## src/rtl/dsp_top_slice_pkg.sv

```systemverilog
// Shared encodings and widths for the DSP slice: operand widths, OPMODE X/Y/Z
// multiplexer codes, ALUMODE operations and CARRYINSEL sources.
package dsp_top_slice_pkg;

   localparam int A_W  = 30;
   localparam int B_W  = 18;
   localparam int C_W  = 48;
   localparam int D_W  = 25;
   localparam int AD_W = 25;
   localparam int M_W  = 43;
   localparam int P_W  = 48;

   typedef enum logic [1:0] {
      X_ZERO = 2'b00,
      X_M    = 2'b01,
      X_P    = 2'b10,
      X_AB   = 2'b11
   } opmode_x_e;

   typedef enum logic [1:0] {
      Y_ZERO  = 2'b00,
      Y_MZERO = 2'b01,
      Y_ONES  = 2'b10,
      Y_C     = 2'b11
   } opmode_y_e;

   typedef enum logic [2:0] {
      Z_ZERO  = 3'b000,
      Z_PIN   = 3'b001,
      Z_P     = 3'b010,
      Z_C     = 3'b011,
      Z_P2    = 3'b100,
      Z_PIN17 = 3'b101,
      Z_P17   = 3'b110,
      Z_ZERO7 = 3'b111
   } opmode_z_e;

   typedef enum logic [3:0] {
      ALU_ADD    = 4'b0000,
      ALU_NZADD  = 4'b0001,
      ALU_NOTADD = 4'b0010,
      ALU_ZSUB   = 4'b0011,
      ALU_XOR    = 4'b0100,
      ALU_XNOR   = 4'b0101,
      ALU_AND    = 4'b1100,
      ALU_ANDN   = 4'b1101,
      ALU_OR     = 4'b1110,
      ALU_NOR    = 4'b1111
   } alumode_e;

   typedef enum logic [2:0] {
      CIN_FABRIC = 3'b000,
      CIN_CASC   = 3'b010,
      CIN_ROUND  = 3'b111
   } carryinsel_e;

   function automatic logic [P_W-1:0] sext_m(input logic [M_W-1:0] m);
      return {{(P_W-M_W){m[M_W-1]}}, m};
   endfunction

endpackage

```

## src/rtl/dsp_pipe_reg.sv

```systemverilog
// Generic slice register: CE-gated, asynchronously reset to zero, or a plain
// wire when EN is 0 so one instance covers every configurable pipeline depth.
module dsp_pipe_reg #(
   parameter int W  = 1,
   parameter bit EN = 1'b1
) (
   input  logic         clk_i,
   input  logic         rst_i,
   input  logic         ce_i,
   input  logic [W-1:0] d_i,
   output logic [W-1:0] q_o
);

   generate
      if (EN) begin : g_reg
         logic [W-1:0] data_q;
         always_ff @(posedge clk_i or posedge rst_i) begin
            if (rst_i) begin
               data_q <= '0;
            end else if (ce_i) begin
               data_q <= d_i;
            end
         end
         assign q_o = data_q;
      end else begin : g_byp
         logic unused_w;
         assign unused_w = ^{clk_i, rst_i, ce_i};
         assign q_o      = d_i;
      end
   endgenerate

endmodule

```

## src/rtl/dsp_top_slice.sv

```systemverilog
// DSP slice: registered A/B/C/D inputs, D+-A pre-adder, 25x18 multiplier,
// X/Y/Z-fed 48-bit ALU with carry select, P register and pattern detector.
module dsp_top_slice
   import dsp_top_slice_pkg::*;
#(
   parameter int          AREG        = 1,
   parameter int          BREG        = 1,
   parameter int          CREG        = 1,
   parameter int          DREG        = 1,
   parameter int          ADREG       = 1,
   parameter int          MREG        = 1,
   parameter int          PREG        = 1,
   parameter int          CTRLREG     = 1,
   parameter int          ALUMODEREG  = 1,
   parameter int          INMODEREG   = 1,
   parameter int          CARRYINREG  = 1,
   parameter int          SEL_PATTERN = 0,
   parameter logic [47:0] PATTERN     = 48'h0,
   parameter logic [47:0] MASK        = 48'h0
) (
   input  logic           CLK,
   input  logic           RSTA,
   input  logic           RSTB,
   input  logic           RSTC,
   input  logic           RSTD,
   input  logic           RSTM,
   input  logic           RSTP,
   input  logic           RSTCTRL,
   input  logic           RSTALLCARRYIN,
   input  logic           RSTALUMODE,
   input  logic           RSTINMODE,
   input  logic           CEA1,
   input  logic           CEA2,
   input  logic           CEB1,
   input  logic           CEB2,
   input  logic           CEC,
   input  logic           CED,
   input  logic           CEAD,
   input  logic           CEM,
   input  logic           CEP,
   input  logic           CECTRL,
   input  logic           CEALUMODE,
   input  logic           CECARRYIN,
   input  logic           CEINMODE,
   input  logic [A_W-1:0] A,
   input  logic [B_W-1:0] B,
   input  logic [C_W-1:0] C,
   input  logic [D_W-1:0] D,
   input  logic [A_W-1:0] ACIN,
   input  logic [B_W-1:0] BCIN,
   input  logic [P_W-1:0] PIN,
   input  logic           CARRYCASCIN,
   input  logic           MULTSIGNIN,
   input  logic [4:0]     INMODE,
   input  logic [6:0]     OPMODE,
   input  logic [3:0]     ALUMODE,
   input  logic [2:0]     CARRYINSEL,
   input  logic           CARRYIN,
   output logic [P_W-1:0] P,
   output logic [P_W-1:0] PCOUT,
   output logic [A_W-1:0] ACOUT,
   output logic [B_W-1:0] BCOUT,
   output logic           CARRYOUT,
   output logic           CARRYCASCOUT,
   output logic           MULTSIGNOUT,
   output logic           PATTERN_DETECT,
   output logic           PATTERNB_DETECT
);

   localparam int PB_W = P_W + 4;

   logic [A_W-1:0]  a1_q, a2_q;
   logic [B_W-1:0]  b1_q, b2_q;
   logic [C_W-1:0]  c_q;
   logic [D_W-1:0]  d_q;
   logic [4:0]      inmode_q;
   logic [9:0]      ctrl_q;
   logic [3:0]      alumode_q;
   logic            carryin_q;
   logic [AD_W-1:0] a_mult, ad_d, ad_q;
   logic [B_W-1:0]  b_mult;
   logic [M_W-1:0]  m_full;
   logic [P_W-1:0]  m_d, m_q;
   logic [P_W-1:0]  x_mux, y_mux, z_mux, alu_res, pat;
   logic [P_W:0]    alu_sum;
   logic            cin, alu_carry;
   logic [PB_W-1:0] pb_d, pb_q;
   logic            unused_w;

   opmode_x_e   x_sel;
   opmode_y_e   y_sel;
   opmode_z_e   z_sel;
   alumode_e    alu_sel;
   carryinsel_e cin_sel;

   // Input stage: A/B two-deep chains, C, D and control registers
   dsp_pipe_reg #(.W(A_W), .EN(AREG == 2)) u_a1 (.clk_i(CLK), .rst_i(RSTA), .ce_i(CEA1), .d_i(A),    .q_o(a1_q));
   dsp_pipe_reg #(.W(A_W), .EN(AREG >= 1)) u_a2 (.clk_i(CLK), .rst_i(RSTA), .ce_i(CEA2), .d_i(a1_q), .q_o(a2_q));
   dsp_pipe_reg #(.W(B_W), .EN(BREG == 2)) u_b1 (.clk_i(CLK), .rst_i(RSTB), .ce_i(CEB1), .d_i(B),    .q_o(b1_q));
   dsp_pipe_reg #(.W(B_W), .EN(BREG >= 1)) u_b2 (.clk_i(CLK), .rst_i(RSTB), .ce_i(CEB2), .d_i(b1_q), .q_o(b2_q));
   dsp_pipe_reg #(.W(C_W), .EN(CREG != 0)) u_c  (.clk_i(CLK), .rst_i(RSTC), .ce_i(CEC),  .d_i(C),    .q_o(c_q));
   dsp_pipe_reg #(.W(D_W), .EN(DREG != 0)) u_d  (.clk_i(CLK), .rst_i(RSTD), .ce_i(CED),  .d_i(D),    .q_o(d_q));

   dsp_pipe_reg #(.W(5), .EN(INMODEREG != 0)) u_inmode (
      .clk_i(CLK), .rst_i(RSTINMODE), .ce_i(CEINMODE), .d_i(INMODE), .q_o(inmode_q));
   dsp_pipe_reg #(.W(10), .EN(CTRLREG != 0)) u_ctrl (
      .clk_i(CLK), .rst_i(RSTCTRL), .ce_i(CECTRL), .d_i({CARRYINSEL, OPMODE}), .q_o(ctrl_q));
   dsp_pipe_reg #(.W(4), .EN(ALUMODEREG != 0)) u_alumode (
      .clk_i(CLK), .rst_i(RSTALUMODE), .ce_i(CEALUMODE), .d_i(ALUMODE), .q_o(alumode_q));
   dsp_pipe_reg #(.W(1), .EN(CARRYINREG != 0)) u_carryin (
      .clk_i(CLK), .rst_i(RSTALLCARRYIN), .ce_i(CECARRYIN), .d_i(CARRYIN), .q_o(carryin_q));

   assign x_sel   = opmode_x_e'(ctrl_q[1:0]);
   assign y_sel   = opmode_y_e'(ctrl_q[3:2]);
   assign z_sel   = opmode_z_e'(ctrl_q[6:4]);
   assign cin_sel = carryinsel_e'(ctrl_q[9:7]);
   assign alu_sel = alumode_e'(alumode_q);

   // Pre-adder stage
   always_comb begin
      a_mult = inmode_q[1] ? '0 : a2_q[AD_W-1:0];
      ad_d   = a_mult;
      if (inmode_q[2]) begin
         ad_d = inmode_q[3] ? (d_q - a_mult) : (d_q + a_mult);
      end
   end

   dsp_pipe_reg #(.W(AD_W), .EN(ADREG != 0)) u_ad (
      .clk_i(CLK), .rst_i(RSTD), .ce_i(CEAD), .d_i(ad_d), .q_o(ad_q));

   // Multiplier stage; the low 43 bits of the sign-extended product are exact
   assign b_mult = inmode_q[4] ? b1_q : b2_q;
   assign m_full = {{(M_W-AD_W){ad_q[AD_W-1]}}, ad_q} * {{(M_W-B_W){b_mult[B_W-1]}}, b_mult};
   assign m_d    = sext_m(m_full);

   dsp_pipe_reg #(.W(P_W), .EN(MREG != 0)) u_m (
      .clk_i(CLK), .rst_i(RSTM), .ce_i(CEM), .d_i(m_d), .q_o(m_q));

   // ALU stage
   always_comb begin
      case (x_sel)
         X_M:     x_mux = m_q;
         X_P:     x_mux = P;
         X_AB:    x_mux = {a2_q, b2_q};
         default: x_mux = '0;
      endcase
      case (y_sel)
         Y_ONES:  y_mux = '1;
         Y_C:     y_mux = c_q;
         default: y_mux = '0;
      endcase
      case (z_sel)
         Z_PIN:        z_mux = PIN;
         Z_P, Z_P2:    z_mux = P;
         Z_C:          z_mux = c_q;
         Z_PIN17:      z_mux = $signed(PIN) >>> 17;
         Z_P17:        z_mux = $signed(P) >>> 17;
         default:      z_mux = '0;
      endcase
      case (cin_sel)
         CIN_FABRIC: cin = carryin_q;
         CIN_CASC:   cin = CARRYCASCIN;
         CIN_ROUND:  cin = ~m_q[P_W-1];
         default:    cin = 1'b0;
      endcase
   end

   always_comb begin
      alu_sum   = '0;
      alu_res   = '0;
      alu_carry = 1'b0;
      case (alu_sel)
         ALU_ADD, ALU_NOTADD: alu_sum = {1'b0, z_mux} + {1'b0, x_mux} + {1'b0, y_mux} + {{P_W{1'b0}}, cin};
         ALU_NZADD:           alu_sum = {1'b0, ~z_mux} + {1'b0, x_mux} + {1'b0, y_mux} + {{P_W{1'b0}}, cin};
         ALU_ZSUB:            alu_sum = {1'b0, z_mux} - {1'b0, x_mux} - {1'b0, y_mux} - {{P_W{1'b0}}, cin};
         default:             alu_sum = '0;
      endcase
      case (alu_sel)
         ALU_ADD, ALU_NZADD, ALU_ZSUB: begin
            alu_res   = alu_sum[P_W-1:0];
            alu_carry = alu_sum[P_W];
         end
         ALU_NOTADD: begin
            alu_res   = ~alu_sum[P_W-1:0];
            alu_carry = alu_sum[P_W];
         end
         ALU_XOR:  alu_res = x_mux ^ z_mux;
         ALU_XNOR: alu_res = ~(x_mux ^ z_mux);
         ALU_AND:  alu_res = x_mux & z_mux;
         ALU_ANDN: alu_res = x_mux & ~z_mux;
         ALU_OR:   alu_res = x_mux | z_mux;
         ALU_NOR:  alu_res = ~(x_mux | z_mux);
         default:  alu_res = '0;
      endcase
   end

   // Output stage: flags share the P register so they stay aligned with P
   assign pat  = (SEL_PATTERN != 0) ? PATTERN : c_q;
   assign pb_d = {alu_carry, m_q[P_W-1],
                  (((alu_res ^ ~pat) & ~MASK) == '0),
                  (((alu_res ^ pat) & ~MASK) == '0),
                  alu_res};

   dsp_pipe_reg #(.W(PB_W), .EN(PREG != 0)) u_p (
      .clk_i(CLK), .rst_i(RSTP), .ce_i(CEP), .d_i(pb_d), .q_o(pb_q));

   assign P               = pb_q[P_W-1:0];
   assign PCOUT           = P;
   assign PATTERN_DETECT  = pb_q[P_W];
   assign PATTERNB_DETECT = pb_q[P_W+1];
   assign MULTSIGNOUT     = pb_q[P_W+2];
   assign CARRYOUT        = pb_q[P_W+3];
   assign CARRYCASCOUT    = pb_q[P_W+3];
   assign ACOUT           = a2_q;
   assign BCOUT           = b2_q;

   assign unused_w = ^{ACIN, BCIN, MULTSIGNIN, inmode_q[0]};

endmodule

```

## config.mk

```make
export PLATFORM = asap7
export DESIGN_NAME = dsp_top_slice
export DESIGN_NICKNAME = d
export VERILOG_FILES = /design/src/rtl/dsp_top_slice_pkg.sv /design/src/rtl/dsp_pipe_reg.sv /design/src/rtl/dsp_top_slice.sv
export SDC_FILE = /design/constraint.sdc
export NUM_CORES = 2
export LEC_CHECK = 0
export BUFFER_PORTS_ARGS = -buffer_cell BUFx3_ASAP7_75t_R
export CAP_MARGIN = 20
export CORE_ASPECT_RATIO = 0.6
export CORE_MARGIN = 2
export CORE_UTILIZATION = 57
export CORNER = BC
export DETAILED_ROUTE_END_ITERATION = 8
export PLACE_DENSITY = 0.81
export SLEW_MARGIN = 30
export SYNTH_ARGS = -nofsm -noshare
export SYNTH_HDL_FRONTEND = slang
export SYNTH_HIERARCHICAL = 1
export SYNTH_MINIMUM_KEEP_SIZE = 0
export SYNTH_SLANG_ARGS = --single-unit
export TNS_END_PERCENT = 1
```

## constraint.sdc

```tcl
# times in ps, capacitances in fF
create_clock -name CLK -period 850 [get_ports CLK]
set_input_delay 85 -clock CLK [delete_from_list [all_inputs] [get_ports CLK]]
set_output_delay 85 -clock CLK [all_outputs]
set_load 0.5 [all_outputs]
```

Word level (Yosys, flattened, before mapping)
Cells that the tools add are included.

Add/sub/neg operators: 11. Div/mod/pow operators: 0. Bitwise gates (word level): 12. Shift operators: 0. $lt $le $gt $ge: 0. Equality and inequality tests: 22. Multiply operators: 1. Multiplexer cells: 11. Reductions and logical operators: 8.

Operators by type and width (count): case mux 48 bit (8 select lines) (1); NOT 48 bit (5); case mux 48 bit (5 select lines) (1); case mux 49 bit (3 select lines) (1); case mux 48 bit (3 select lines) (1); XOR 48 bit (3); adder 48 x 48 -> 49 bit (2); adder 49 x 1 -> 49 bit (2); adder 49 x 48 -> 49 bit (2); bitwise AND 48 bit (2); zero test 48 bit (2); case mux 48 bit (2 select lines) (1); 2-to-1 mux 25 bit (3); subtractor 48 x 48 -> 49 bit (1); subtractor 49 x 1 -> 49 bit (1); subtractor 49 x 48 -> 49 bit (1); bitwise OR 48 bit (1); multiplier 25 x 18 -> 43 bit (1); adder 25 bit (1); subtractor 25 bit (1); 2-to-1 mux 18 bit (1); equality test 4 bit, second input constant (4); equality test 3 bit, second input constant (4); equality test 3 x 2 -> 1 bit, second input constant (3); other kinds (14) (20).

Memories: 0. Bits in writable memories: 0. Bits in registers: 261. Logic and storage cells: 76. Bits in latches: 0. Bits in read-only memories: 0. Bits of input ports: 263.

Longest topological paths before layout
Word-level depth: 12. Mapped depth: 42. Gate-level depth less buffers: 39.

Hierarchy
The synthesis kept the hierarchy.

Modules (own cells, without submodules): dsp_top_slice (times used 1, cells an instance 5701, area each 605.493 µm²); dsp_pipe_reg (u_c ...) (times used 2, cells an instance 253, area each 33.242 µm²); dsp_pipe_reg (u_p) (times used 1, cells an instance 274, area each 35.663 µm²); dsp_pipe_reg (u_ad ...) (times used 2, cells an instance 132, area each 17.102 µm²); dsp_pipe_reg (u_a2) (times used 1, cells an instance 159, area each 20.966 µm²); dsp_pipe_reg (u_b2) (times used 1, cells an instance 96, area each 12.539 µm²); dsp_pipe_reg (u_ctrl) (times used 1, cells an instance 54, area each 6.998 µm²); dsp_pipe_reg (u_inmode) (times used 1, cells an instance 28, area each 3.514 µm²); dsp_pipe_reg (u_alumode) (times used 1, cells an instance 23, area each 2.858 µm²); dsp_pipe_reg (u_a1) (times used 1, cells an instance 30, area each 2.187 µm²); dsp_pipe_reg (u_b1) (times used 1, cells an instance 18, area each 1.312 µm²); dsp_pipe_reg (u_carryin) (times used 1, cells an instance 6, area each 0.700 µm²).

Worst setup path after synthesis
OpenSTA, ideal clock, no wires.

Path kind: register to register. From: reg u_inmode.g_reg.data_q[4], in the netlist u_inmode/q_o[4]. To: reg u_m.g_reg.data_q[41], in the netlist u_m/q_o[41]. Path buffers: 6. Stages on the path, launching flop included: 41. Path slack: -70.4 ps. Data arrival time: 905.8 ps. Library setup time: 14.7 ps. Required time: 835.3 ps. Cell sequence: DFFASRHQNx1 > INVx1 > BUFx2 > INVx1 > BUFx2 > BUFx2 > AO21x1 > BUFx2 > BUFx2 > BUFx2 > AND2x2 > FAx1 > INVx1 > FAx1 > FAx1 > FAx1 > INVx1 > FAx1 > (+5 left out) > OA211x2 > OA21x2 > OR3x1 > AND4x1 > AO221x1 > OA21x2 > AO31x2 > OA31x2 > OA21x2 > OA21x2 > MAJx2 > MAJx2 > OA21x2 > OA211x2 > XNOR2x2 > INVx1 > NAND2x1 > OA21x2.

Cells in the longest elaborated chain, start to end: 2.

Ends and longest elaborated chain: start: declaration (RTL line dsp_pipe_reg.sv:16) `logic [W-1:0] data_q;`; start signal: assignment (RTL line dsp_pipe_reg.sv:21) `data_q <= d_i;`; 2-to-1 mux 18 bit (RTL line dsp_top_slice.sv:132) `assign b_mult = inmode_q[4] ? b1_q : b2_q;`; multiplier 25 x 18 -> 43 bit (RTL line dsp_top_slice.sv:133) `assign m_full = {{(M_W-AD_W){ad_q[AD_W-1]}}, ad_q} * {{(M_W-B_W){b_mult[B_W-1]}}, b_mult};`; net m_full[41] (RTL line dsp_top_slice.sv:82) `logic [M_W-1:0] m_full;`; end signal: assignment (RTL line dsp_pipe_reg.sv:21); end: declaration (RTL line dsp_pipe_reg.sv:16).

The timed path passes the listed nets, and every way through them passes these cells. A chain may end at the register's enable or synchronous reset.

Final worst setup path
From: reg u_ctrl.g_reg.data_q[5], in the netlist u_ctrl/q_o[5]. To: reg u_p.g_reg.data_q[48], in the netlist u_p/q_o[48].

Cells in the longest elaborated chain, start to end: 12. Elaborated cells on any way between the ends: 29.

Ends and longest elaborated chain: start: declaration (RTL line dsp_pipe_reg.sv:16); start signal: assignment (RTL line dsp_pipe_reg.sv:21); equality test 3 x 2 -> 1 bit / equality test 3 bit (equally long branches) (RTL line dsp_top_slice.sv:152) `case (z_sel)`; OR reduction 2 bit (RTL line dsp_top_slice.sv:152); case mux 48 bit (5 select lines) (*) (RTL line dsp_top_slice.sv:152); NOT 48 bit (RTL line dsp_top_slice.sv:174, dsp_top_slice.sv:190); adder 48 x 48 -> 49 bit (RTL line dsp_top_slice.sv:174) `ALU_NZADD: alu_sum = {1'b0, ~z_mux} + {1'b0, x_mux} + {1'b0, y_mux} + {{P_W{1'b0}}, cin};`; adder 49 x 48 -> 49 bit (RTL line dsp_top_slice.sv:174); adder 49 x 1 -> 49 bit (RTL line dsp_top_slice.sv:174); case mux 49 bit (3 select lines) (RTL line dsp_top_slice.sv:172) `case (alu_sel)`; NOT 48 bit (RTL line dsp_top_slice.sv:184) `alu_res = ~alu_sum[P_W-1:0];`; case mux 48 bit (8 select lines) (*) (RTL line dsp_top_slice.sv:178) `case (alu_sel)`; XOR 48 bit (*) (RTL line dsp_top_slice.sv:201) `(((alu_res ^ pat) & ~MASK) == '0),`; zero test 48 bit (*) (RTL line dsp_top_slice.sv:201); net pb_d[48] (RTL line dsp_top_slice.sv:87) `logic [PB_W-1:0] pb_d, pb_q;`; end signal: assignment (RTL line dsp_pipe_reg.sv:21); end: declaration (RTL line dsp_pipe_reg.sv:16).

The timed path passes the listed nets; every way through them passes the cells marked *.

==> flow_summary.json <==
{
  "chipHeight_um": 32.88,
  "cts_buffers": 17,
  "r2r_setup_slack_ps": -16,
  "nets": 8248,
  "maxSlewViolCount": 0,
  "start_util": 0.5760,
  "routed_wl_um": 23600,
  "m3WireLength_um": 9788,
  "syn-cell-area_sq_um": 792.3,
  "worstReg2RegEnd": "u_p/q_o[48]",
  "vias": 64600,
  "route.m4.wl_um": 5582,
  "diodes": 0,
  "cts_buffer_depth": 3,
  "h-tree-depth": 1,
  "gr-usage-all-layers": 0.1604,
  "chipWidth_um": 52.13,
  "drive_gt1_frac": 0.3863,
  "first_global_vias": 56870,
  "placedCellCount": 7677,
  "status": "finished with violations",
  "final-seq-area_sq_um": 100.5,
  "endpoint_kind": "flop",
  "setup.worst_path.start": "u_ctrl/q_o[5]",
  "overflow": 0,
  "grt_max_degree": 73,
  "clock_latency_ps": 69,
  "cts_hold_buf": 0,
  "die_area_sq_um": 1714,
  "rsz0062_at_grt": "yes",
  "setup_slack_ps": -16.23,
  "violations": "negative setup slack",
  "fin_skew_ps": 6.960,
  "dp_slack_ps": -29.20,
  "path_class": "flop to flop",
  "period_minus_slack_ps": 866.2,
  "crit_path_start_kind": "flop",
  "io_buffers": 359,
  "finalHoldViolCount": 0,
  "synth_cells": 7154,
  "multi_input_area_sq_um": 582.9,
  "areaGrowthSynthToFinish_pct": 4.522,
  "min_period_over_period": 1.019,
  "slew_headroom": 0.2857,
  "yosysWarnings": 45,
  "min_path_type": "input pin to async pin",
  "via_per_inst": 8.360,
  "layout_commonest_cell": "INVx1",
  "maxCapViolCount": 0,
  "nFillCells": 7017,
  "clkTransAtPathRegs_ps": 17,
  "ioPinCount": 412,
  "layout_common_cells": "INVx1, AND2x2, NAND2x1, BUFx3, FAx1",
  "first_pass_iters": 6,
  "final_cells": 7727,
  "place.gp.congestion": 0.7213,
  "cts_tree": "done",
  "worstMarginPinSlew_ps": 228.6,
  "drtIter0Drc": 1922,
  "rr_worst_depth": 26,
  "clock-root-buffer": "BUFx16f",
  "grt_pass1_wl_um": 34070,
  "wl_per_cell_um": 3.054,
  "arrival_ps": 917,
  "ant_nets": 0,
  "drc": 0,
  "fmax_mhz": 1154,
  "synth_area_per_cell_sq_um": 0.1107,
  "r2r-start": "u_ctrl/q_o[5]",
  "cpPeakStageDelay_ps": 103,
  "worstPathMaxFanout": 10,
  "finalSetupViolations": 2,
  "setup_tns_ps": -27.85,
  "cp_common_cell": "OA211x2",
  "slowest_stage": "FAx1",
  "rows": 106,
  "required_ps": 901,
  "dpl.hpwl_um": 19470,
  "wl_m2_um": 6917,
  "cts_sinks": 265,
  "coreArea_sq_um": 1375
}
sequential cells by signal, summed over array words and instances (netlist names):
register       cells
u_p/q_o           52
u_c/q_o           48
u_m/q_o           48
u_a2/q_o          30
u_ad/q_o          25
u_d/q_o           25
u_b2/q_o          18
u_ctrl/q_o        10
u_alumode/q_o      4
u_inmode/q_o       4
u_carryin/q_o      1
how the worst max path moves through the flow:
stage,endpoint,slack (ps),cells past startpoint
final,u_p/q_o[48],-16,26
after global routing,u_m/q_o[41],-12,37
after global placement,u_m/q_o[41],-23,35
after CTS,u_m/q_o[41],1,36
after floorplan,u_m/q_o[41],-10,37
after detailed placement,u_m/q_o[41],-29,33
layout make-up:
| cell class | count | share of cell area |
|---|---|---|
| Timing Repair Buffer | 571 | 0.06231 |
| Tap cell | 266 | 0.009367 |
| Clock inverter | 7 | 0.001338 |
| Tie cell | 265 | 0.01400 |
| Multi-Input combinational cell | 4850 | 0.7039 |
| Sequential cell | 265 | 0.1213 |
| Inverter | 1482 | 0.07853 |
| Clock buffer | 21 | 0.009296 |
worst max-delay path, delay by kind of cell (launching register included):
kind	cells	cell delay, ps
fa+ha+maj	1	103
compound gates	10	304
simple gates	9	243
buf+inv	5	110
flops	1	39
xor+xnor	1	29
stage by stage:
| step | area (sq um) | hold slack, ps | util |
|---|---|---|---|
| after global placement | 816.7 | 48.15 | 0.5938 |
| after detailed placement | 816.7 | 48.19 | 0.5938 |
| after global routing | 828.1 | 9.535 | 0.6020 |
| after floorplan | 805.9 | 47.24 | - |
| after CTS | 826.3 | 4.887 | 0.6007 |
| final | 828.1 | 9.411 | 0.6020 |
metal layers:
metal | global-route usage | vias up | part of all wire
M1 | - | 21530 | -
M2 | 0.3623 | 34790 | 0.29
M3 | 0.2804 | 7180 | 0.41
M4 | 0.1094 | 952 | 0.24
M5 | 0.03999 | 145 | 0.048
M6 | 0.004595 | 2 | 0.0074
M7 | 0.0006831 | - | 0.00047
what timing repair did:
item                                   in CTS  in global routing
setup endpoints to repair                   9                  5
setup buffers                               8                 12
pin swaps                                   5                 24
endpoints found under the hold margin       0                  0
gates cloned                                0                  1
gates resized for setup                     1                 13
Power is left out: the tool's default activity adds up to more than one toggle a clock period on the data nets, which glitch-free logic cannot reach.
